This design was run with modified .lib files in place of the original ASAP7 PDK's. Gate delays, capacitances and power were changed (see the excerpt below), so these are not the results of the original ASAP7. The PDK's .lef, .gds and wire RC files are unchanged.

==> src/rtl/fpaccum_pkg.sv <==
// fpaccum_pkg: shared FSM state type and accumulator sizing for fpaccum
package fpaccum_pkg;

    typedef enum logic [1:0] {IDLE, ACCUM, DONE} state_t;

    // Headroom for len worst-case products plus one guard bit for the sign.
    function automatic int acc_width(input int n, input int len);
        return n + $clog2(len) + 1;
    endfunction

endpackage

==> src/rtl/fpaccum_sat.sv <==
// fpaccum_sat: combinational clamp of a wide sum to n bits with overflow flag
module fpaccum_sat #(
    parameter int n    = 32,
    parameter int w    = 36,
    parameter int sign = 1
) (
    input  logic [w-1:0] s,
    output logic [n-1:0] c,
    output logic         ovf
);

    logic pos;
    logic neg;

    // Signed: in range only when bits [w-1:n-1] are all copies of the sign bit.
    if (sign != 0) begin : g_s
        assign pos = !s[w-1] && |s[w-2:n-1];
        assign neg = s[w-1] && !(&s[w-2:n-1]);
    end else begin : g_u
        assign pos = |s[w-1:n];
        assign neg = 1'b0;
    end

    assign ovf = pos | neg;
    assign c   = pos ? (sign != 0 ? {1'b0, {(n-1){1'b1}}} : {n{1'b1}})
               : neg ? {1'b1, {(n-1){1'b0}}}
               : s[n-1:0];

endmodule

==> src/rtl/fpaccum.sv <==
// fpaccum: streaming batch accumulator with saturated n-bit sum per batch
module fpaccum
    import fpaccum_pkg::*;
#(
    parameter int n    = 32,
    parameter int d    = 16,
    parameter int sign = 1,
    parameter int len  = 8
) (
    input  logic         clk,
    input  logic         reset_n,
    input  logic         snd_val,
    output logic         snd_rdy,
    input  logic         snd_last,
    input  logic [n-1:0] a,
    output logic         rcv_val,
    input  logic         rcv_rdy,
    output logic [n-1:0] c,
    output logic         ovf
);

    localparam int w  = acc_width(n, len);
    localparam int cw = $clog2(len + 1);
    localparam logic [cw-1:0] last_cnt = cw'(len - 1);

    if (len < 2 || d > n) begin : g_bad_params
        $error("fpaccum: need len >= 2 and d <= n");
    end

    state_t        state;
    state_t        state_n;
    logic [w-1:0]  acc;
    logic [w-1:0]  a_ext;
    logic [w-1:0]  sum;
    logic [cw-1:0] cnt;
    logic          accept;
    logic          close;
    logic          out_hs;
    logic [n-1:0]  sat_c;
    logic          sat_ovf;

    assign snd_rdy = state != DONE;
    assign rcv_val = state == DONE;
    assign a_ext   = {{(w-n){sign != 0 && a[n-1]}}, a};
    // acc is zero whenever IDLE, so one adder serves both first and later accepts
    assign sum     = acc + a_ext;

    always_comb begin
        accept  = snd_val & snd_rdy;
        close   = accept & (snd_last | cnt == last_cnt);
        out_hs  = rcv_val & rcv_rdy;
        state_n = state == DONE ? (rcv_rdy ? IDLE : DONE)
                : close ? DONE
                : accept ? ACCUM
                : state;
    end

    fpaccum_sat #(.n(n), .w(w), .sign(sign)) u_sat (
        .s   (sum),
        .c   (sat_c),
        .ovf (sat_ovf)
    );

    always_ff @(posedge clk or negedge reset_n) begin
        if (!reset_n) begin
            state <= IDLE;
            acc   <= '0;
            cnt   <= '0;
            c     <= '0;
            ovf   <= 1'b0;
        end else begin
            state <= state_n;
            if (out_hs) begin
                acc <= '0;
                cnt <= '0;
            end else if (accept) begin
                acc <= sum;
                cnt <= cnt + 1'b1;
            end
            if (close) begin
                c   <= sat_c;
                ovf <= sat_ovf;
            end
        end
    end

endmodule

==> config.mk <==
export PLATFORM = asap7
export DESIGN_NAME = fpaccum
export DESIGN_NICKNAME = d
export VERILOG_FILES = /design/src/rtl/fpaccum_pkg.sv /design/src/rtl/fpaccum_sat.sv /design/src/rtl/fpaccum.sv
export SDC_FILE = /design/constraint.sdc
export NUM_CORES = 1
export LEC_CHECK = 0
export BUFFER_PORTS_ARGS = -buffer_cell BUFx3_ASAP7_75t_R
export CAP_MARGIN = 25
export CORE_ASPECT_RATIO = 0.6
export CORE_MARGIN = 1
export CORE_UTILIZATION = 40
export CORNER = TC
export DETAILED_ROUTE_END_ITERATION = 8
export SYNTH_ARGS = -nofsm -noshare
export SYNTH_HDL_FRONTEND = slang
export SYNTH_SLANG_ARGS = --single-unit
export TC_NLDM_LIB_FILES = /design/modified/asap7sc7p5t_AO_RVT_TT_nldm_211120.lib /design/modified/asap7sc7p5t_INVBUF_RVT_TT_nldm_220122.lib /design/modified/asap7sc7p5t_OA_RVT_TT_nldm_211120.lib /design/modified/asap7sc7p5t_SIMPLE_RVT_TT_nldm_211120.lib /design/modified/asap7sc7p5t_SEQ_RVT_TT_nldm_220123.lib
==> constraint.sdc <==
# times in ps, capacitances in fF
create_clock -name clk -period 570 [get_ports clk]
set_clock_uncertainty 5 [all_clocks]
set_input_delay 114 -clock clk [delete_from_list [all_inputs] [get_ports clk]]
set_output_delay 114 -clock clk [all_outputs]
set_load 0.5 [all_outputs]
==> asap7_excerpts/config.mk <==
# From asap7/config.mk (excerpt)
# A value set with ?= is a default, which the design's own settings replace.
export DONT_USE_CELLS          = *x1p*_ASAP7* *xp*_ASAP7*
export DONT_USE_CELLS          += SDF* ICG*
export IO_PLACER_H             ?= M4
export IO_PLACER_V             ?= M5
export MIN_ROUTING_LAYER       ?= M2
export MIN_CLK_ROUTING_LAYER   ?= M4
export MAX_ROUTING_LAYER       ?= M7
==> asap7_excerpts/tech.lef <==
# From asap7/lef/asap7_tech_1x_201209.lef (excerpt)
LAYER M2
  TYPE ROUTING ;
  DIRECTION HORIZONTAL ;
  WIDTH 0.018 ;
  PITCH 0.045 0.036 ;
END M2
LAYER M3
  TYPE ROUTING ;
  DIRECTION VERTICAL ;
  PITCH 0.036 ;
  WIDTH 0.018 ;
END M3
LAYER M4
  TYPE ROUTING ;
  DIRECTION HORIZONTAL ;
  PITCH 0.048 ;
  WIDTH 0.024 ;
END M4
LAYER M5
  TYPE ROUTING ;
  DIRECTION VERTICAL ;
  PITCH 0.048 ;
  WIDTH 0.024 ;
END M5
LAYER M6
  TYPE ROUTING ;
  DIRECTION HORIZONTAL ;
  PITCH 0.064 ;
  WIDTH 0.032 ;
END M6
LAYER M7
  TYPE ROUTING ;
  DIRECTION VERTICAL ;
  PITCH 0.064 ;
  WIDTH 0.032 ;
  TYPE ROUTING ;
  DIRECTION VERTICAL ;
END M7
# From asap7/lef/asap7sc7p5t_28_R_1x_220121a.lef (excerpt)
SITE asap7sc7p5t
  CLASS CORE ;
  SIZE 0.054 BY 0.270 ;
END asap7sc7p5t
==> asap7_excerpts/setRC.tcl <==
# From asap7/setRC.tcl (excerpt)
# kohm/um and fF/um, for estimates until the routed wires are extracted.
set_layer_rc -layer M2 -resistance 4.62311E-02 -capacitance 1.84542E-01
set_layer_rc -layer M3 -resistance 3.63251E-02 -capacitance 1.53955E-01
set_layer_rc -layer M4 -resistance 2.03083E-02 -capacitance 1.89434E-01
set_layer_rc -layer M5 -resistance 1.93005E-02 -capacitance 1.71593E-01
set_layer_rc -layer M6 -resistance 1.18619E-02 -capacitance 1.76146E-01
set_layer_rc -layer M7 -resistance 1.25311E-02 -capacitance 1.47030E-01
set_wire_rc -signal -resistance 3.23151E-02 -capacitance 1.73323E-01
set_wire_rc -clock -resistance 5.13971E-02 -capacitance 1.44549E-01
==> asap7_excerpts/modified/cells.lib <==
/* Modified .lib (not the original ASAP7 values) */
/* An excerpt, not the whole library; the values are the modified ones that the flow read. It holds,
   for a selection of cell families, the type with the most instances after synthesis (run 1). Some
   cells of the worst setup path after synthesis (run 1) are included. Some of that path's arcs have
   their delay table, with only the index points near the path's slews and loads. Where several
   tables fit an arc's edges, the slowest sets its delay; tables that set no delay on this path are
   left out. Further tables are examples, with their first few index points only. Units and nominal
   conditions, the same in each file, are given once. Other cells, attributes and tables are
   omitted. */
/* /design/modified/asap7sc7p5t_AO_RVT_TT_nldm_211120.lib (modified) */
library (asap7sc7p5t_AO_RVT_TT_nldm_211120) {
  delay_model : table_lookup;
  capacitive_load_unit (1,ff);
  leakage_power_unit : "1pW";
  time_unit : "1ps";
  voltage_unit : "1V";
  nom_voltage : 0.7;
  lu_table_template (delay_template_7x7_x1) {
    variable_1 : input_net_transition;
    variable_2 : total_output_net_capacitance;
  }
  cell (AO221x1_ASAP7_75t_R) {
    area : 0.1458;
    leakage_power () {
      value : 316.871;
    }
    pin (Y) {
      direction : output;
      function : "(A1 * A2) + (B1 * B2) + (C)";
    }
    pin (A1) {
      direction : input;
      capacitance : 0.448314;
      rise_capacitance : 0.441675;
      fall_capacitance : 0.448314;
    }
    pin (A2) {
      direction : input;
      capacitance : 0.415726;
      rise_capacitance : 0.413622;
      fall_capacitance : 0.415726;
    }
    pin (B1) {
      direction : input;
      capacitance : 0.491944;
      rise_capacitance : 0.491763;
      fall_capacitance : 0.491944;
    }
    pin (B2) {
      direction : input;
      capacitance : 0.460706;
      rise_capacitance : 0.460706;
      fall_capacitance : 0.455435;
    }
    pin (C) {
      direction : input;
      capacitance : 0.457575;
      rise_capacitance : 0.451489;
      fall_capacitance : 0.457575;
    }
  }
  cell (AOI211x1_ASAP7_75t_R) {
    area : 0.17496;
    pin (Y) {
      direction : output;
      function : "(!A1 * !B * !C) + (!A2 * !B * !C)";
      timing () {
        related_pin : "A1";
        timing_sense : negative_unate;
        timing_type : combinational;
        cell_rise (delay_template_7x7_x1) {
          index_1 ("10, 20");
          index_2 ("1.44, 2.88");
          values ( \
            "13.3449, 19.2812", \
            "14.9199, 20.8629" \
          );
        }
      }
    }
    pin (A1) {
      direction : input;
      capacitance : 0.780284;
      rise_capacitance : 0.772693;
      fall_capacitance : 0.780284;
    }
    pin (A2) {
      direction : input;
      capacitance : 0.859805;
      rise_capacitance : 0.84481;
      fall_capacitance : 0.859805;
    }
    pin (B) {
      direction : input;
      capacitance : 0.836638;
      rise_capacitance : 0.823615;
      fall_capacitance : 0.836638;
    }
    pin (C) {
      direction : input;
      capacitance : 0.91598;
      rise_capacitance : 0.91598;
      fall_capacitance : 0.915334;
    }
  }
}
/* /design/modified/asap7sc7p5t_INVBUF_RVT_TT_nldm_220122.lib (modified) */
library (asap7sc7p5t_INVBUF_RVT_TT_nldm_211120) {
  lu_table_template (delay_template_7x7_x1) {
    variable_1 : input_net_transition;
    variable_2 : total_output_net_capacitance;
  }
  cell (BUFx2_ASAP7_75t_R) {
    area : 0.0729;
    leakage_power () {
      value : 192.361;
    }
    pin (Y) {
      direction : output;
      function : "A";
    }
    pin (A) {
      direction : input;
      capacitance : 0.470166;
      rise_capacitance : 0.470166;
      fall_capacitance : 0.470122;
    }
  }
  cell (BUFx6f_ASAP7_75t_R) {
    area : 0.1458;
    pin (Y) {
      direction : output;
      function : "A";
      timing () {
        related_pin : "A";
        timing_sense : positive_unate;
        timing_type : combinational;
        cell_fall (delay_template_7x7_x1) {
          index_1 ("5, 10, 20");
          index_2 ("2.88, 5.76");
          values ( \
            "19.9783, 22.8114", \
            "22.2841, 25.1196", \
            "26.7881, 29.5834" \
          );
        }
      }
    }
    pin (A) {
      direction : input;
      capacitance : 1.05853;
      rise_capacitance : 1.05749;
      fall_capacitance : 1.05853;
    }
  }
  cell (INVx1_ASAP7_75t_R) {
    area : 0.04374;
    leakage_power () {
      value : 76.2266;
    }
    pin (Y) {
      direction : output;
      function : "!A";
      timing () {
        related_pin : "A";
        timing_sense : negative_unate;
        timing_type : combinational;
        cell_fall (delay_template_7x7_x1) {
          index_1 ("40, 80");
          index_2 ("0.72, 1.44");
          values ( \
            "13.4017, 18.0008", \
            "17.5311, 23.9551" \
          );
        }
      }
    }
    pin (A) {
      direction : input;
      capacitance : 0.545537;
      rise_capacitance : 0.545537;
      fall_capacitance : 0.545289;
    }
  }
}
/* /design/modified/asap7sc7p5t_OA_RVT_TT_nldm_211120.lib (modified) */
library (asap7sc7p5t_OA_RVT_TT_nldm_211120) {
  lu_table_template (delay_template_7x7_x1) {
    variable_1 : input_net_transition;
    variable_2 : total_output_net_capacitance;
  }
  cell (OA211x2_ASAP7_75t_R) {
    area : 0.11664;
    pin (Y) {
      direction : output;
      function : "(A1 * B * C) + (A2 * B * C)";
      timing () {
        related_pin : "A1";
        timing_sense : positive_unate;
        timing_type : combinational;
        cell_fall (delay_template_7x7_x1) {
          index_1 ("10, 20");
          index_2 ("2.88, 5.76, 11.52");
          values ( \
            "24.3115, 28.5059, 35.5949", \
            "25.8713, 30.0808, 37.1718" \
          );
        }
      }
    }
    pin (A1) {
      direction : input;
      capacitance : 0.47833;
      rise_capacitance : 0.473461;
      fall_capacitance : 0.47833;
    }
    pin (A2) {
      direction : input;
      capacitance : 0.50657;
      rise_capacitance : 0.506318;
      fall_capacitance : 0.50657;
    }
    pin (B) {
      direction : input;
      capacitance : 0.385936;
      rise_capacitance : 0.385936;
      fall_capacitance : 0.379798;
    }
    pin (C) {
      direction : input;
      capacitance : 0.396365;
      rise_capacitance : 0.396365;
      fall_capacitance : 0.387939;
    }
  }
  cell (OAI22x1_ASAP7_75t_R) {
    area : 0.1458;
    leakage_power () {
      value : 329.015;
    }
    pin (Y) {
      direction : output;
      function : "(!A1 * !A2) + (!B1 * !B2)";
    }
    pin (A1) {
      direction : input;
      capacitance : 1.04886;
      rise_capacitance : 1.03314;
      fall_capacitance : 1.04886;
    }
    pin (A2) {
      direction : input;
      capacitance : 1.18404;
      rise_capacitance : 1.18404;
      fall_capacitance : 1.18216;
    }
    pin (B1) {
      direction : input;
      capacitance : 0.959173;
      rise_capacitance : 0.957528;
      fall_capacitance : 0.959173;
    }
    pin (B2) {
      direction : input;
      capacitance : 1.09935;
      rise_capacitance : 1.09935;
      fall_capacitance : 1.08417;
    }
  }
}
/* /design/modified/asap7sc7p5t_SIMPLE_RVT_TT_nldm_211120.lib (modified) */
library (asap7sc7p5t_SIMPLE_RVT_TT_nldm_211120) {
  lu_table_template (delay_template_7x7_x1) {
    variable_1 : input_net_transition;
    variable_2 : total_output_net_capacitance;
  }
  power_lut_template (power_template_7x7_x1) {
    variable_1 : input_transition_time;
    variable_2 : total_output_net_capacitance;
  }
  cell (AND2x2_ASAP7_75t_R) {
    area : 0.08748;
    leakage_power () {
      value : 408.916;
    }
    pin (Y) {
      direction : output;
      function : "(A * B)";
      timing () {
        related_pin : "B";
        timing_sense : positive_unate;
        timing_type : combinational;
        cell_fall (delay_template_7x7_x1) {
          index_1 ("5, 10");
          index_2 ("1.44, 2.88");
          values ( \
            "15.7763, 18.3447", \
            "17.1793, 19.7619" \
          );
        }
      }
      internal_power () {
        related_pin : "B";
        rise_power (power_template_7x7_x1) {
          index_1 ("5, 10, 20");
          index_2 ("1.44, 2.88, 5.76");
          values ( \
            "0.337937, 0.353236, 0.368902", \
            "0.33141, 0.346541, 0.362566", \
            "0.319652, 0.328434, 0.342409" \
          );
        }
      }
    }
    pin (A) {
      direction : input;
      capacitance : 0.570325;
      rise_capacitance : 0.570325;
      fall_capacitance : 0.554722;
    }
    pin (B) {
      direction : input;
      capacitance : 0.62106;
      rise_capacitance : 0.620709;
      fall_capacitance : 0.62106;
    }
  }
  cell (FAx1_ASAP7_75t_R) {
    area : 0.20412;
    pin (CON) {
      direction : output;
      function : "(!A * !B) + (!A * !CI) + (!B * !CI)";
      timing () {
        related_pin : "CI";
        timing_sense : negative_unate;
        timing_type : combinational;
        when : "(!A * B)";
        cell_rise (delay_template_7x7_x1) {
          index_1 ("5, 10, 20");
          index_2 ("1.44, 2.88, 5.76");
          values ( \
            "31.4229, 46.1561, 75.3401", \
            "33.3821, 48.1274, 77.5854", \
            "37.3878, 52.113, 81.519" \
          );
        }
      }
    }
    pin (SN) {
      direction : output;
      function : "(A * B * !CI) + (A * !B * CI) + (!A * B * CI) + (!A * !B * !CI)";
    }
    pin (A) {
      direction : input;
      capacitance : 2.00966;
      rise_capacitance : 2.00562;
      fall_capacitance : 2.00966;
    }
    pin (B) {
      direction : input;
      capacitance : 2.19638;
      rise_capacitance : 2.19545;
      fall_capacitance : 2.19638;
    }
    pin (CI) {
      direction : input;
      capacitance : 1.64391;
      rise_capacitance : 1.64153;
      fall_capacitance : 1.64391;
    }
  }
  cell (MAJx2_ASAP7_75t_R) {
    area : 0.13122;
    leakage_power () {
      value : 393.282;
    }
    pin (Y) {
      direction : output;
      function : "(A * B) + (A * C) + (B * C)";
    }
    pin (A) {
      direction : input;
      capacitance : 0.65738;
      rise_capacitance : 0.656979;
      fall_capacitance : 0.65738;
    }
    pin (B) {
      direction : input;
      capacitance : 1.24048;
      rise_capacitance : 1.23065;
      fall_capacitance : 1.24048;
    }
    pin (C) {
      direction : input;
      capacitance : 1.05491;
      rise_capacitance : 1.05491;
      fall_capacitance : 1.054;
    }
  }
  cell (NAND2x1_ASAP7_75t_R) {
    area : 0.08748;
    leakage_power () {
      value : 188.857;
    }
    pin (Y) {
      direction : output;
      function : "(!A) + (!B)";
      timing () {
        related_pin : "A";
        timing_sense : negative_unate;
        timing_type : combinational;
        cell_rise (delay_template_7x7_x1) {
          index_1 ("5, 10, 20");
          index_2 ("0.72, 1.44");
          values ( \
            "9.96202, 12.8076", \
            "11.6088, 14.5478", \
            "15.1207, 18.0043" \
          );
        }
      }
    }
    pin (A) {
      direction : input;
      capacitance : 1.21793;
      rise_capacitance : 1.21793;
      fall_capacitance : 1.17338;
    }
    pin (B) {
      direction : input;
      capacitance : 1.21811;
      rise_capacitance : 1.21628;
      fall_capacitance : 1.21811;
    }
  }
  cell (NOR2x1_ASAP7_75t_R) {
    area : 0.08748;
    leakage_power () {
      value : 239.623;
    }
    pin (Y) {
      direction : output;
      function : "(!A * !B)";
      timing () {
        related_pin : "A";
        timing_sense : negative_unate;
        timing_type : combinational;
        cell_rise (delay_template_7x7_x1) {
          index_1 ("5, 10");
          index_2 ("0.72, 1.44, 2.88");
          values ( \
            "9.02126, 11.7484, 17.1208", \
            "10.4828, 13.2314, 18.6318" \
          );
        }
      }
    }
    pin (A) {
      direction : input;
      capacitance : 1.07146;
      rise_capacitance : 1.03121;
      fall_capacitance : 1.07146;
    }
    pin (B) {
      direction : input;
      capacitance : 1.08838;
      rise_capacitance : 1.08838;
      fall_capacitance : 1.08574;
    }
  }
  cell (OR2x2_ASAP7_75t_R) {
    area : 0.08748;
    leakage_power () {
      value : 355.941;
    }
    pin (Y) {
      direction : output;
      function : "(A) + (B)";
      timing () {
        related_pin : "A";
        timing_sense : positive_unate;
        timing_type : combinational;
        cell_rise (delay_template_7x7_x1) {
          index_1 ("5, 10");
          index_2 ("1.44, 2.88, 5.76");
          values ( \
            "23.9233, 28.2856, 36.0891", \
            "26.2044, 30.5873, 38.3944" \
          );
        }
      }
    }
    pin (A) {
      direction : input;
      capacitance : 0.430709;
      rise_capacitance : 0.421139;
      fall_capacitance : 0.430709;
    }
    pin (B) {
      direction : input;
      capacitance : 0.442649;
      rise_capacitance : 0.442649;
      fall_capacitance : 0.441625;
    }
  }
  cell (TIEHIx1_ASAP7_75t_R) {
    area : 0.04374;
    leakage_power () {
      value : 1.32402;
    }
    pin (H) {
      direction : output;
      function : "1";
    }
  }
  cell (XNOR2x2_ASAP7_75t_R) {
    area : 0.16038;
    leakage_power () {
      value : 541.67;
    }
    pin (Y) {
      direction : output;
      function : "(A * B) + (!A * !B)";
      timing () {
        related_pin : "B";
        timing_sense : negative_unate;
        timing_type : combinational;
        when : "!A";
        cell_fall (delay_template_7x7_x1) {
          index_1 ("5, 10, 20");
          index_2 ("1.44, 2.88, 5.76");
          values ( \
            "27.3036, 30.227, 34.9801", \
            "28.4905, 31.3869, 36.1442", \
            "30.5906, 33.5064, 38.2574" \
          );
        }
      }
      internal_power () {
        related_pin : "B";
        when : "!A";
        rise_power (power_template_7x7_x1) {
          index_1 ("5, 10");
          index_2 ("1.44, 2.88");
          values ( \
            "0.690464, 0.701516", \
            "0.684882, 0.695475" \
          );
        }
      }
    }
    pin (A) {
      direction : input;
      capacitance : 1.17691;
      rise_capacitance : 1.17176;
      fall_capacitance : 1.17691;
    }
    pin (B) {
      direction : input;
      capacitance : 1.13782;
      rise_capacitance : 1.13782;
      fall_capacitance : 1.01128;
    }
  }
}
/* /design/modified/asap7sc7p5t_SEQ_RVT_TT_nldm_220123.lib (modified) */
library (asap7sc7p5t_SEQ_RVT_TT_nldm_220123) {
  lu_table_template (delay_template_7x7) {
    variable_1 : input_net_transition;
    variable_2 : total_output_net_capacitance;
  }
  power_lut_template (passive_power_template_7x1) {
    variable_1 : input_transition_time;
  }
  cell (DFFASRHQNx1_ASAP7_75t_R) {
    area : 0.37908;
    leakage_power () {
      value : 499.2;
    }
    pin (QN) {
      direction : output;
      function : "IQN";
      timing () {
        related_pin : "CLK";
        timing_sense : non_unate;
        timing_type : rising_edge;
        cell_rise (delay_template_7x7) {
          index_1 ("5, 10, 20");
          index_2 ("0.72, 1.44");
          values ( \
            "46.6703, 51.3901", \
            "48.2397, 52.958", \
            "51.2932, 56.0272" \
          );
        }
      }
    }
    pin (CLK) {
      direction : input;
      capacitance : 0.45827;
      rise_capacitance : 0.45827;
      fall_capacitance : 0.456485;
      internal_power () {
        when : "(!D * !RESETN * !SETN * !QN)";
        rise_power (passive_power_template_7x1) {
          index_1 ("5, 10, 20");
          values ( \
            "0.264344, 0.261467, 0.256636" \
          );
        }
      }
    }
    pin (D) {
      direction : input;
      capacitance : 0.556062;
      rise_capacitance : 0.556062;
      fall_capacitance : 0.553167;
    }
    pin (RESETN) {
      direction : input;
      capacitance : 0.732392;
      rise_capacitance : 0.732392;
      fall_capacitance : 0.729951;
    }
    pin (SETN) {
      direction : input;
      capacitance : 1.06866;
      rise_capacitance : 1.06647;
      fall_capacitance : 1.06866;
    }
    ff (IQN,IQNN) {
      clear : "!SETN";
      clocked_on : "CLK";
      next_state : "!D";
      preset : "!RESETN";
    }
  }
}
The following results are with the modified .lib, not the original.
# Cells and area after synthesis (run 1), for the excerpt's cell types
# cell_type count total_area_um2
set synth_cells_by_type {}
lappend synth_cells_by_type {DFFASRHQNx1 75 28.431}
lappend synth_cells_by_type {INVx1 75 3.280}
lappend synth_cells_by_type {AND2x2 61 5.336}
lappend synth_cells_by_type {XNOR2x2 54 8.661}
lappend synth_cells_by_type {NOR2x1 34 2.974}
lappend synth_cells_by_type {AO221x1 33 4.811}
lappend synth_cells_by_type {NAND2x1 33 2.887}
lappend synth_cells_by_type {OAI22x1 32 4.666}
lappend synth_cells_by_type {OR2x2 23 2.012}
lappend synth_cells_by_type {OA211x2 16 1.866}
lappend synth_cells_by_type {BUFx2 12 0.875}
lappend synth_cells_by_type {AOI211x1 7 1.225}
lappend synth_cells_by_type {BUFx6f 5 0.729}
lappend synth_cells_by_type {MAJx2 4 0.525}
lappend synth_cells_by_type {FAx1 1 0.204}
lappend synth_cells_by_type {TIEHIx1 1 0.044}
lappend synth_cells_by_type {{types not in the excerpt (28)} 190 22.628}
lappend synth_cells_by_type {{all cells} 656 91.154}

# Slew, load and delay along the worst setup path after synthesis (run 1)
# Ideal clock, no wire load.
dict set report synth_path_start {
  path_type {input-to-reg}
  port_arrival_ps 114.0
}
# cell_type pins edges input_slew_ps fanout load_cap_fF arc_delay_ps
set synth_path_arcs {}
lappend synth_path_arcs {AND2x2 B->Y fall->fall 0.0 1 1.64 14.7}
lappend synth_path_arcs {FAx1 CI->CON fall->rise 8.9 2 1.72 35.8}
lappend synth_path_arcs {INVx1 A->Y rise->fall 64.3 1 1.24 20.0}
lappend synth_path_arcs {MAJx2 B->Y fall->fall 22.6 2 1.86 44.8}
lappend synth_path_arcs {AO211x2 A2->Y fall->fall 17.7 4 3.28 22.1}
lappend synth_path_arcs {AND3x1 B->Y fall->fall 12.0 2 1.62 16.9}
lappend synth_path_arcs {AO21x1 A2->Y fall->fall 12.2 3 2.63 20.1}
lappend synth_path_arcs {AOI211x1 A1->Y fall->rise 15.7 2 2.03 16.7}
lappend synth_path_arcs {OA31x2 A2->Y rise->rise 25.3 1 1.14 20.7}
lappend synth_path_arcs {XNOR2x2 B->Y rise->fall 8.1 4 2.32 29.8}
lappend synth_path_arcs {OA211x2 A1->Y fall->fall 12.0 5 4.13 26.5}
lappend synth_path_arcs {BUFx6f A->Y fall->fall 16.2 10 4.58 26.7}
lappend synth_path_arcs {AO221x1 C->Y fall->fall 12.6 1 0.55 21.6}
dict set report synth_path_end {
  arrival_ps 430.4
  required_time_ps 557.5
  setup_slack_ps 127.1
}

The following results are with the modified .lib, not the original.
==> results of run 1 <==
==> cell usage after synthesis <==
master	count	area (um^2)
DFFASRHQNx1	75	28.4
INVx1	75	3.28
AND2x2	61	5.34
XNOR2x2	54	8.66
NOR2x1	34	2.97
AO221x1	33	4.81
NAND2x1	33	2.89
OAI22x1	32	4.67
AO21x1	26	2.27
OR2x2	23	2.01
AO22x1	22	2.89
AND3x1	20	1.75
OA211x2	16	1.87
OA21x2	15	1.53
AO32x1	13	1.52
OR3x1	13	1.14
BUFx2	12	0.875
XOR2x2	10	1.60
AO211x2	8	1.87
OAI21x1	8	0.933
AOI211x1	7	1.22
AOI21x1	7	0.816
BUFx3	7	0.612
AND4x1	6	0.612
BUFx6f	5	0.729
OR4x1	5	0.510
BUFx4f	4	0.467
MAJx2	4	0.525
OA31x2	4	0.875
AOI22x1	3	0.437
INVx2	3	0.175
AO222x2	2	0.350
AO31x2	2	0.467
NAND2x2	2	0.292
NAND3x1	2	0.321
XNOR2x1	2	0.350
AND4x2	1	0.117
AND5x1	1	0.117
AO21x2	1	0.102
AOI221x1	1	0.204
FAx1	1	0.204
NOR3x1	1	0.160
OA22x2	1	0.146
TIEHIx1	1	0.0437
==> cell type report <==
class,count,share of cell area [%]
clock buffer,14,2.03
clock inverter,2,0.141
inverter,78,3.34
multi-input combinational,474,54.6
sequential,75,27.4
tap,86,2.42
tie,75,3.17
timing repair buffer,79,6.90
==> kinds of logic after synthesis <==
kind of cell,synth area share [%]
simple gates,20.0
fa+ha+maj,0.800
flops,31.2
compound gates,29.6
buf+inv,6.73
xor+xnor,11.6
other cells,0.0480
==> per-stage QoR <==
step / total power [mW] / utilization, % / worst slack, ps
finish: 1.65 / 45.9 / 116
global route: 1.71 / 45.9 / 99.9
CTS: 1.65 / 45.9 / 115
detailed placement: 1.46 / 44.9 / 61.5
global placement: 1.46 / 44.8 / 64.6
floorplan: 1.31 / - / 127
==> worst paths after layout <==
check / start / end / slack, ps
max: acc[0]$_DFFE_PN0P_ / ovf$_DFFE_PN0P_ / 116
min: snd_val / state[0]$_DFFE_PN0P_ / 34
max reg2reg: acc[0]$_DFFE_PN0P_ / ovf$_DFFE_PN0P_ / 116
min reg2reg: state[1]$_DFFE_PN0P_ / state[1]$_DFFE_PN0P_ / 44
max in group asynchronous: reset_n / acc[0]$_DFFE_PN0P_ / 383
min in group asynchronous: reset_n / c[12]$_DFFE_PN0P_ / 56
==> state kept, by name, summed over array words and instances (netlist names) <==
name and flops:
state 2, acc 36, c 32, cnt 4
ovf 1
==> per-layer routing <==
| layer | wire [um] | vias up | GRT usage, % |
|---|---|---|---|
| M2 | 979 | 3902 | 24.5 |
| M7 | 0 | - | 0 |
| M4 | 202 | 47 | 2.64 |
| M5 | 48 | 0 | 2.02 |
| M6 | 0 | 0 | 0 |
| M1 | - | 2519 | - |
| M3 | 860 | 430 | 13.8 |
==> critical path, delay by kind of cell (launching register included) <==
family          cells  cell delay (ps)
simple gates        3               90
xor+xnor            1               31
compound gates      5              131
flops               1               69
fa+ha+maj           2               84
buf+inv             2               38
==> power groups by stage <==
stage / clock [mW] / sequential [mW] / combinational, mW
CTS: 0.190 / 0.334 / 1.13
finish: 0.188 / 0.333 / 1.13
floorplan: 0 / 0.319 / 0.988
detailed placement: 0 / 0.339 / 1.13
global placement: 0 / 0.338 / 1.12
global route: 0.195 / 0.339 / 1.17
==> results_dict.tcl, run 1 <==
set metrics [dict create \
    cts_resized 0 \
    num_vias 6898 \
    p_per_area_nw_per_um2 15900 \
    grt_pass1_wl_um 3240 \
    cp_cell_sequence "INVx1 -> AND2x2 -> FAx1 -> INVx1 -> MAJx2 -> AO211x2 -> AND3x1 -> AO21x1 -> AOI211x1 -> OA31x2 -> XNOR2x2 -> OA211x2 -> OR3x1" \
    switching_share_pct 35.9 \
    nNetsFinal 830 \
    peakVddDrop_uv 5470 \
    regArea_um2 28.4 \
    syn_to_final_growth_pct 13.7 \
    synth_cell_types 44 \
    end_kind "flop" \
    initial_core_util_pct 40.4 \
    finalSetupTns_ps 0 \
    first_pass_iters 4 \
    cp_slowest_cell "DFFASRHQNx1" \
    root_buffer "BUFx4" \
    fin_crit_ps 454 \
    stdcell_count 883 \
    ys_seq_area_share_pct 31.2 \
    drtIter0Drc 196 \
    clockBufferDepth 2 \
    yosys_warnings 1 \
    postCtsSetupBuffers 0 \
    placed_area_um2 101 \
    io_buffers 71 \
    final_antenna_net_count 0 \
    leakagePower_nw 144 \
    rsz0062_at_grt "no" \
    power.internal_mw 1.06 \
    core_area_um2 226 \
    power_frac_comb_pct 68.4 \
    drive_gt1_share_pct 37.9 \
    crit_top_cell "INVx1" \
    p_switching_mw 0.593 \
    dp.cells 867 \
    start_kind "flop" \
    track_usage_pct 8.65 \
    maxCapViolCount 0 \
    cts.sinks 75 \
    syn_inst 656 \
    relSlewSlack_pct 33.0 \
    worstHoldPathCells 2 \
    die_y_um 13.7 \
    required_ps 646 \
    drv_slew 0 \
    cts_max_level 3 \
    layout_common_cells "75 x INVx1, 75 x DFFASRHQNx1, 75 x TIEHIx1, 75 x BUFx3, 61 x AND2x2" \
    tightest_slew_ps 214 \
    ctsHoldBuffers 0 \
    grt_pass1_vias 6022 \
    nFillCells 1161 \
    die_w_um 21.5 \
    grt_max_degree 45 \
    syn-cell-area_um2 91.2 \
    dieArea_um2 294 \
    antenna_cells 0 \
    period_share_pct 79.6 \
    clock_latency_ps 85 \
    routed_wl_um 2090 \
    path_clk_slew_ps 29 \
    multiInputGateArea_um2 56.5 \
    wl_per_cell_um 2.37 \
    crit_path_max_incr_delay_ps 69 \
    ys_ff_latch 75 \
    grt_remaining_overflow 0 \
    avgSynthCellArea_um2 0.139 \
    gp_routability_congestion 0.593 \
    fmax_mhz 2200 \
    numCtsBuffers 9 \
    arrival_ps 530 \
    cts_tree "done" \
    postLayoutCellArea_um2 104 \
    rows 43 \
    hold_violations 0 \
    viasPerCell 7.81 \
    path_class "reg -> reg" \
    ios 72 \
    power_frac_seq_pct 20.2 \
    power_frac_clock_pct 11.4 \
    worst-path-max-fanout 32 \
    worstHoldPathType "in -> reg" \
    reg2regPathDepth 13 \
    whs_ps 33.5 \
    status "finished clean" \
    dpl.hpwl_um 1610 \
    setup_viol 0 \
    drc_errors 0 \
]
No activity file was read; power rests on OpenSTA's default activity.
==> run 2: changes to the inputs <==
==> constraint.sdc (replaced) <==
# times in ps, capacitances in fF
create_clock -name clk -period 420 [get_ports clk]
set_clock_uncertainty 5 [all_clocks]
set_input_delay 84 -clock clk [delete_from_list [all_inputs] [get_ports clk]]
set_output_delay 84 -clock clk [all_outputs]
set_load 0.5 [all_outputs]
The following results are with the modified .lib, not the original.
==> run 2 against run 1 <==
Effect of this change:
- via count increased by 1.4%
- largest power group unchanged
- hold slack got worse by 8.6 ps
- largest cell class unchanged
- global-route usage increased by 0.093 points
- fmax increased by 10%
- highest routed layer unchanged
- register-to-register slack got worse by 110 ps
- final cell count increased by 2.6%
==> results_dict.tcl, run 2 (synthesis gave the netlist of run 1 again) <==
set metrics [dict create \
    cts_tree "done" \
    clockBufferDepth 2 \
    root_buffer "BUFx4" \
    num_vias 6993 \
    dpl.hpwl_um 1650 \
    worst-path-max-fanout 4 \
    end_kind "flop" \
    leakagePower_nw 148 \
    p_per_area_nw_per_um2 21300 \
    dp_slack_ps -30.2 \
    multiInputGateArea_um2 56.7 \
    wl_per_cell_um 2.33 \
    dieArea_um2 294 \
    drv_slew 0 \
    track_usage_pct 8.75 \
    required_ps 485 \
    layout_setup_ws_ps 8.60 \
    drc_errors 0 \
    grt_pass1_wl_um 3280 \
    die_w_um 21.5 \
    worstHoldPathType "in -> async" \
    initial_core_util_pct 40.4 \
    final_antenna_net_count 0 \
    arrival_ps 476 \
    rows 43 \
    fin_crit_ps 411 \
    nNetsFinal 855 \
    top_register "acc" \
    power.internal_mw 1.43 \
    tightest_slew_ps 213 \
    regArea_um2 28.4 \
    nFillCells 1190 \
    grt_max_degree 42 \
    status "finished clean" \
    cp-startpoint "acc[0]$_DFFE_PN0P_" \
    drive_gt1_share_pct 39.6 \
    grt_remaining_overflow 0 \
    reg2reg_slack_ps 9 \
    drtIter0Drc 267 \
    maxCapViolCount 0 \
    reg.largest.list "acc (36), c (32), cnt (4)" \
    die_y_um 13.7 \
    power_frac_seq_pct 20.1 \
    routed_wl_um 2110 \
    power_frac_clock_pct 7.4 \
    relSlewSlack_pct 33.6 \
    timing.rr.end "c[30]$_DFFE_PN0P_" \
    grt_pass1_vias 6162 \
    first_pass_iters 4 \
    hold_violations 0 \
    period_share_pct 98.0 \
    syn_to_final_growth_pct 15.5 \
    numCtsBuffers 9 \
    layout_commonest_cell "BUFx3" \
    viasPerCell 7.72 \
    gp_routability_congestion 0.619 \
    whs_ps 24.9 \
    start_kind "flop" \
    cts.sinks 75 \
    fmax_mhz 2430 \
    path_clk_slew_ps 28 \
    core_area_um2 226 \
    largest_reg_flops 36 \
    rsz0062_at_grt "yes" \
    cts_max_level 3 \
    dr_wl_m3_um 862 \
    path_class "reg -> reg" \
    ios 72 \
    peakVddDrop_uv 5780 \
    antenna_cells 0 \
    setup_viol 0 \
    power_frac_comb_pct 72.5 \
    placed_area_um2 103 \
    switching_share_pct 36.2 \
    dr_wl_m4_um 242 \
    regToRegStartpoint "acc[0]$_DFFE_PN0P_" \
    postLayoutCellArea_um2 105 \
    reg2regPathDepth 13 \
    io_buffers 71 \
    final_core_util_pct 46.7 \
    layout_common_cells "94 x BUFx3, 75 x DFFASRHQNx1, 75 x TIEHIx1, 74 x INVx1, 60 x AND2x2" \
    clock_latency_ps 84 \
    wl_m2_um 952 \
    p_switching_mw 0.814 \
    highest_layer "M5" \
]
-- run 2: cell count changes in the layout (fill, tap and decap cells not counted), sizes merged --
cell / change
BUF: +22
AO21: +1
-- run 2: per-layer routing --
metal | up-vias | track usage (%)
M5 | 0 | 1.91
M4 | 60 | 2.82
M6 | 0 | 0
M7 | - | 0
M2 | 3910 | 24.5
M3 | 454 | 14.1
M1 | 2569 | -
-- run 2: metrics by stage --
step                      TNS [ps]  std cells  power (mW)
after floorplan                  0        730        1.78
after CTS                        0        903        2.24
final                            0        906        2.25
after global placement        -630        889        2.06
after detailed placement      -786        889        2.07
after global routing       -0.0742        906        2.33
-- run 2: critical path: stages, from the launching register on --
cell and delay, ps:
DFFASRHQNx1 60, INVx2 12, AND2x4 17, FAx1 39, INVx1 20, MAJx2 43, AO211x2 23, AND5x1 21
OR4x1 59, AO31x2 21, AO21x1 17, XOR2x2 28, AND2x2 16, AO221x1 16
-- run 2: how the worst max path moves through the flow --
stage                        endpoint  cells past startpoint
floorplan            c[0]$_DFFE_PN0P_                     13
global placement    c[30]$_DFFE_PN0P_                     13
detailed placement  c[30]$_DFFE_PN0P_                     13
CTS                 c[30]$_DFFE_PN0P_                     13
global route        c[18]$_DFFE_PN0P_                     14
finish              c[30]$_DFFE_PN0P_                     13
-- run 2: layout make-up --
| cell class | instances | area share (%) |
|---|---|---|
| multi-input combinational | 475 | 53.8 |
| sequential | 75 | 27.0 |
| timing repair buffer | 103 | 9.07 |
| tap | 86 | 2.38 |
| clock inverter | 2 | 0.166 |
| clock buffer | 12 | 1.16 |
| tie | 75 | 3.11 |
| inverter | 78 | 3.29 |
-- run 2: timing repair --
item / CTS / global route
setup buffers: 0 / 1
hold buffers: 0 / 1
endpoints found under the hold margin: 0 / 1
setup endpoints to repair: 0 / 29
resized for setup: 0 / 4
-- run 2: power groups by stage --
stage | combinational, mW | sequential [mW] | clock [mW]
floorplan | 1.34 | 0.434 | 0
global placement | 1.60 | 0.457 | 0
detailed placement | 1.61 | 0.458 | 0
CTS | 1.61 | 0.451 | 0.170
global route | 1.69 | 0.459 | 0.176
finish | 1.63 | 0.451 | 0.167
==> run 3: changes to the inputs <==
--- a/config.mk
+++ b/config.mk
@@ -8,7 +8,7 @@
 export BUFFER_PORTS_ARGS = -buffer_cell BUFx3_ASAP7_75t_R
 export CAP_MARGIN = 25
 export CORE_ASPECT_RATIO = 0.6
-export CORE_MARGIN = 1
+export CORE_MARGIN = 1.2
 export CORE_UTILIZATION = 40
 export CORNER = TC
 export DETAILED_ROUTE_END_ITERATION = 8
The following results are with the modified .lib, not the original.
==> run 3 against run 2 <==
Effect of this change:
- first-iteration DRC count shrank 29%
- critical path depth is the same
- design area grew 0.11%
- critical endpoint unchanged
- fmax grew 1.9%
- non-clock buffer count shrank 1
- die area grew 4.8%
- final cell count shrank 0.11%
- largest power group unchanged
- sequential power is essentially flat
- core utilization grew 1.2 points
- clock-buffer cell count is the same
- highest routed layer unchanged
==> results_dict.tcl, run 3 (synthesis gave the netlist of run 1 again) <==
set metrics [dict create \
    status "finished clean" \
    die_w_um 21.9 \
    die_y_um 14.1 \
    final_core_util_pct 47.8 \
    grt_max_degree 40 \
    worstHoldPathType "in -> async" \
    io_buffers 71 \
    syn_to_final_growth_pct 15.7 \
    start_kind "flop" \
    finalPower_mw 2.28 \
    finalSetupTns_ps 0 \
    setup_viol 0 \
    grt_pass1_wl_um 3400 \
    cts.sinks 75 \
    period_share_pct 96.1 \
    viasPerCell 7.89 \
    gp_routability_congestion 0.603 \
    track_usage_pct 8.72 \
    fin_crit_ps 404 \
    p_per_area_nw_per_um2 21600 \
    cts_max_level 3 \
    maxCapViolCount 0 \
    first_pass_iters 4 \
    postLayoutCellArea_um2 105 \
    path_clk_slew_ps 30 \
    final_antenna_net_count 0 \
    drc_errors 0 \
    relSlewSlack_pct 31.1 \
    tightest_slew_ps 221 \
    rsz0062_at_grt "no" \
    dpl.hpwl_um 1690 \
    numCtsBuffers 9 \
    dieArea_um2 308 \
    grt_remaining_overflow 0 \
    end_kind "flop" \
    drv_slew 0 \
    layout_common_cells "94 x BUFx3, 75 x INVx1, 75 x DFFASRHQNx1, 75 x TIEHIx1, 61 x AND2x2" \
    grt_pass1_vias 6293 \
    fmax_mhz 2480 \
    reg.largest.list "acc (36), c (32), cnt (4)" \
    leakagePower_nw 148 \
    path_class "reg -> reg" \
    peakVddDrop_uv 7720 \
    initial_core_util_pct 41.3 \
    num_vias 7137 \
    placed_area_um2 103 \
    hold_violations 0 \
    drive_gt1_share_pct 39.7 \
    wl_per_cell_um 2.44 \
    antenna_cells 0 \
    clock_latency_ps 86 \
    layout_commonest_cell "BUFx3" \
    drtIter0Drc 190 \
    rows 42 \
    top_register "acc" \
    cts_tree "done" \
    arrival_ps 470 \
    cts_resized 0 \
    largest_reg_flops 36 \
    clockBufferDepth 2 \
    required_ps 486 \
    worst-path-max-fanout 4 \
    whs_ps 15.2 \
    core_area_um2 220 \
    nNetsFinal 854 \
    routed_wl_um 2210 \
    root_buffer "BUFx4" \
    ios 72 \
]
run 3: cell type report:
| cell class | count | area (um^2) |
|---|---|---|
| fill | 1171 | 115 |
| tap | 84 | 2.45 |
| clock inverter | 4 | 0.306 |
| timing repair buffer | 102 | 9.32 |
| clock buffer | 12 | 1.55 |
| multi-input combinational | 475 | 56.7 |
| sequential | 75 | 28.4 |
| inverter | 78 | 3.46 |
| tie | 75 | 3.28 |
run 3: per-stage QoR:
| step | setup slack, ps | instances |
|---|---|---|
| after floorplan | 7.13 | 730 |
| after global placement | -26.4 | 887 |
| after detailed placement | -28.0 | 887 |
| after CTS | 6.14 | 904 |
| after global routing | 0.497 | 905 |
| final | 16.2 | 905 |
run 3: routing by layer:
layer / wire length [um] / part of all wire, % / GRT usage (%) / up-vias
M1: - / - / - / 2570
M2: 1040 / 47 / 24.0 / 4049
M3: 890 / 40 / 14.2 / 462
M4: 230 / 10 / 2.94 / 56
M5: 51 / 2.3 / 1.81 / 0
M6: 0 / 0 / 0 / 0
M7: 0 / 0 / 0 / -
run 3: critical path: stages (launching register included):
cell and delay [ps]:
DFFASRHQNx1 58, INVx1 13, AND2x2 20, FAx1 34, INVx1 18, MAJx2 41
AO211x2 23, AND5x1 20, OR4x1 59, AO31x2 20, AO21x1 17, XOR2x2 29
AND2x2 16, AO221x1 16
run 3: repair_timing:
action | CTS | global route
hold buffers | 1 | 0
setup endpoints to repair | 0 | 17
setup buffers | 0 | 0
endpoints found under the hold margin | 1 | 0
run 3: path summary, 6_finish.rpt:
kind	to	start	slack [ps]	depth (start not counted)
max	c[30]$_DFFE_PN0P_	acc[0]$_DFFE_PN0P_	16	13
max in group asynchronous	acc[7]$_DFFE_PN0P_	reset_n	285	2
min in group clk	state[0]$_DFFE_PN0P_	snd_val	24	3
min reg2reg	state[1]$_DFFE_PN0P_	state[1]$_DFFE_PN0P_	45	1
min	c[12]$_DFFE_PN0P_	reset_n	15	1
max reg2reg	c[30]$_DFFE_PN0P_	acc[0]$_DFFE_PN0P_	16	13
run 3: power breakdown:
part	total, mW	switching (mW)	internal [mW]	leakage (nW)
registers	0.453	0.0877	0.365	22.6
logic	1.62	0.660	0.958	122
clock network	0.210	0.0791	0.131	3.31
total	2.28	0.826	1.45	148
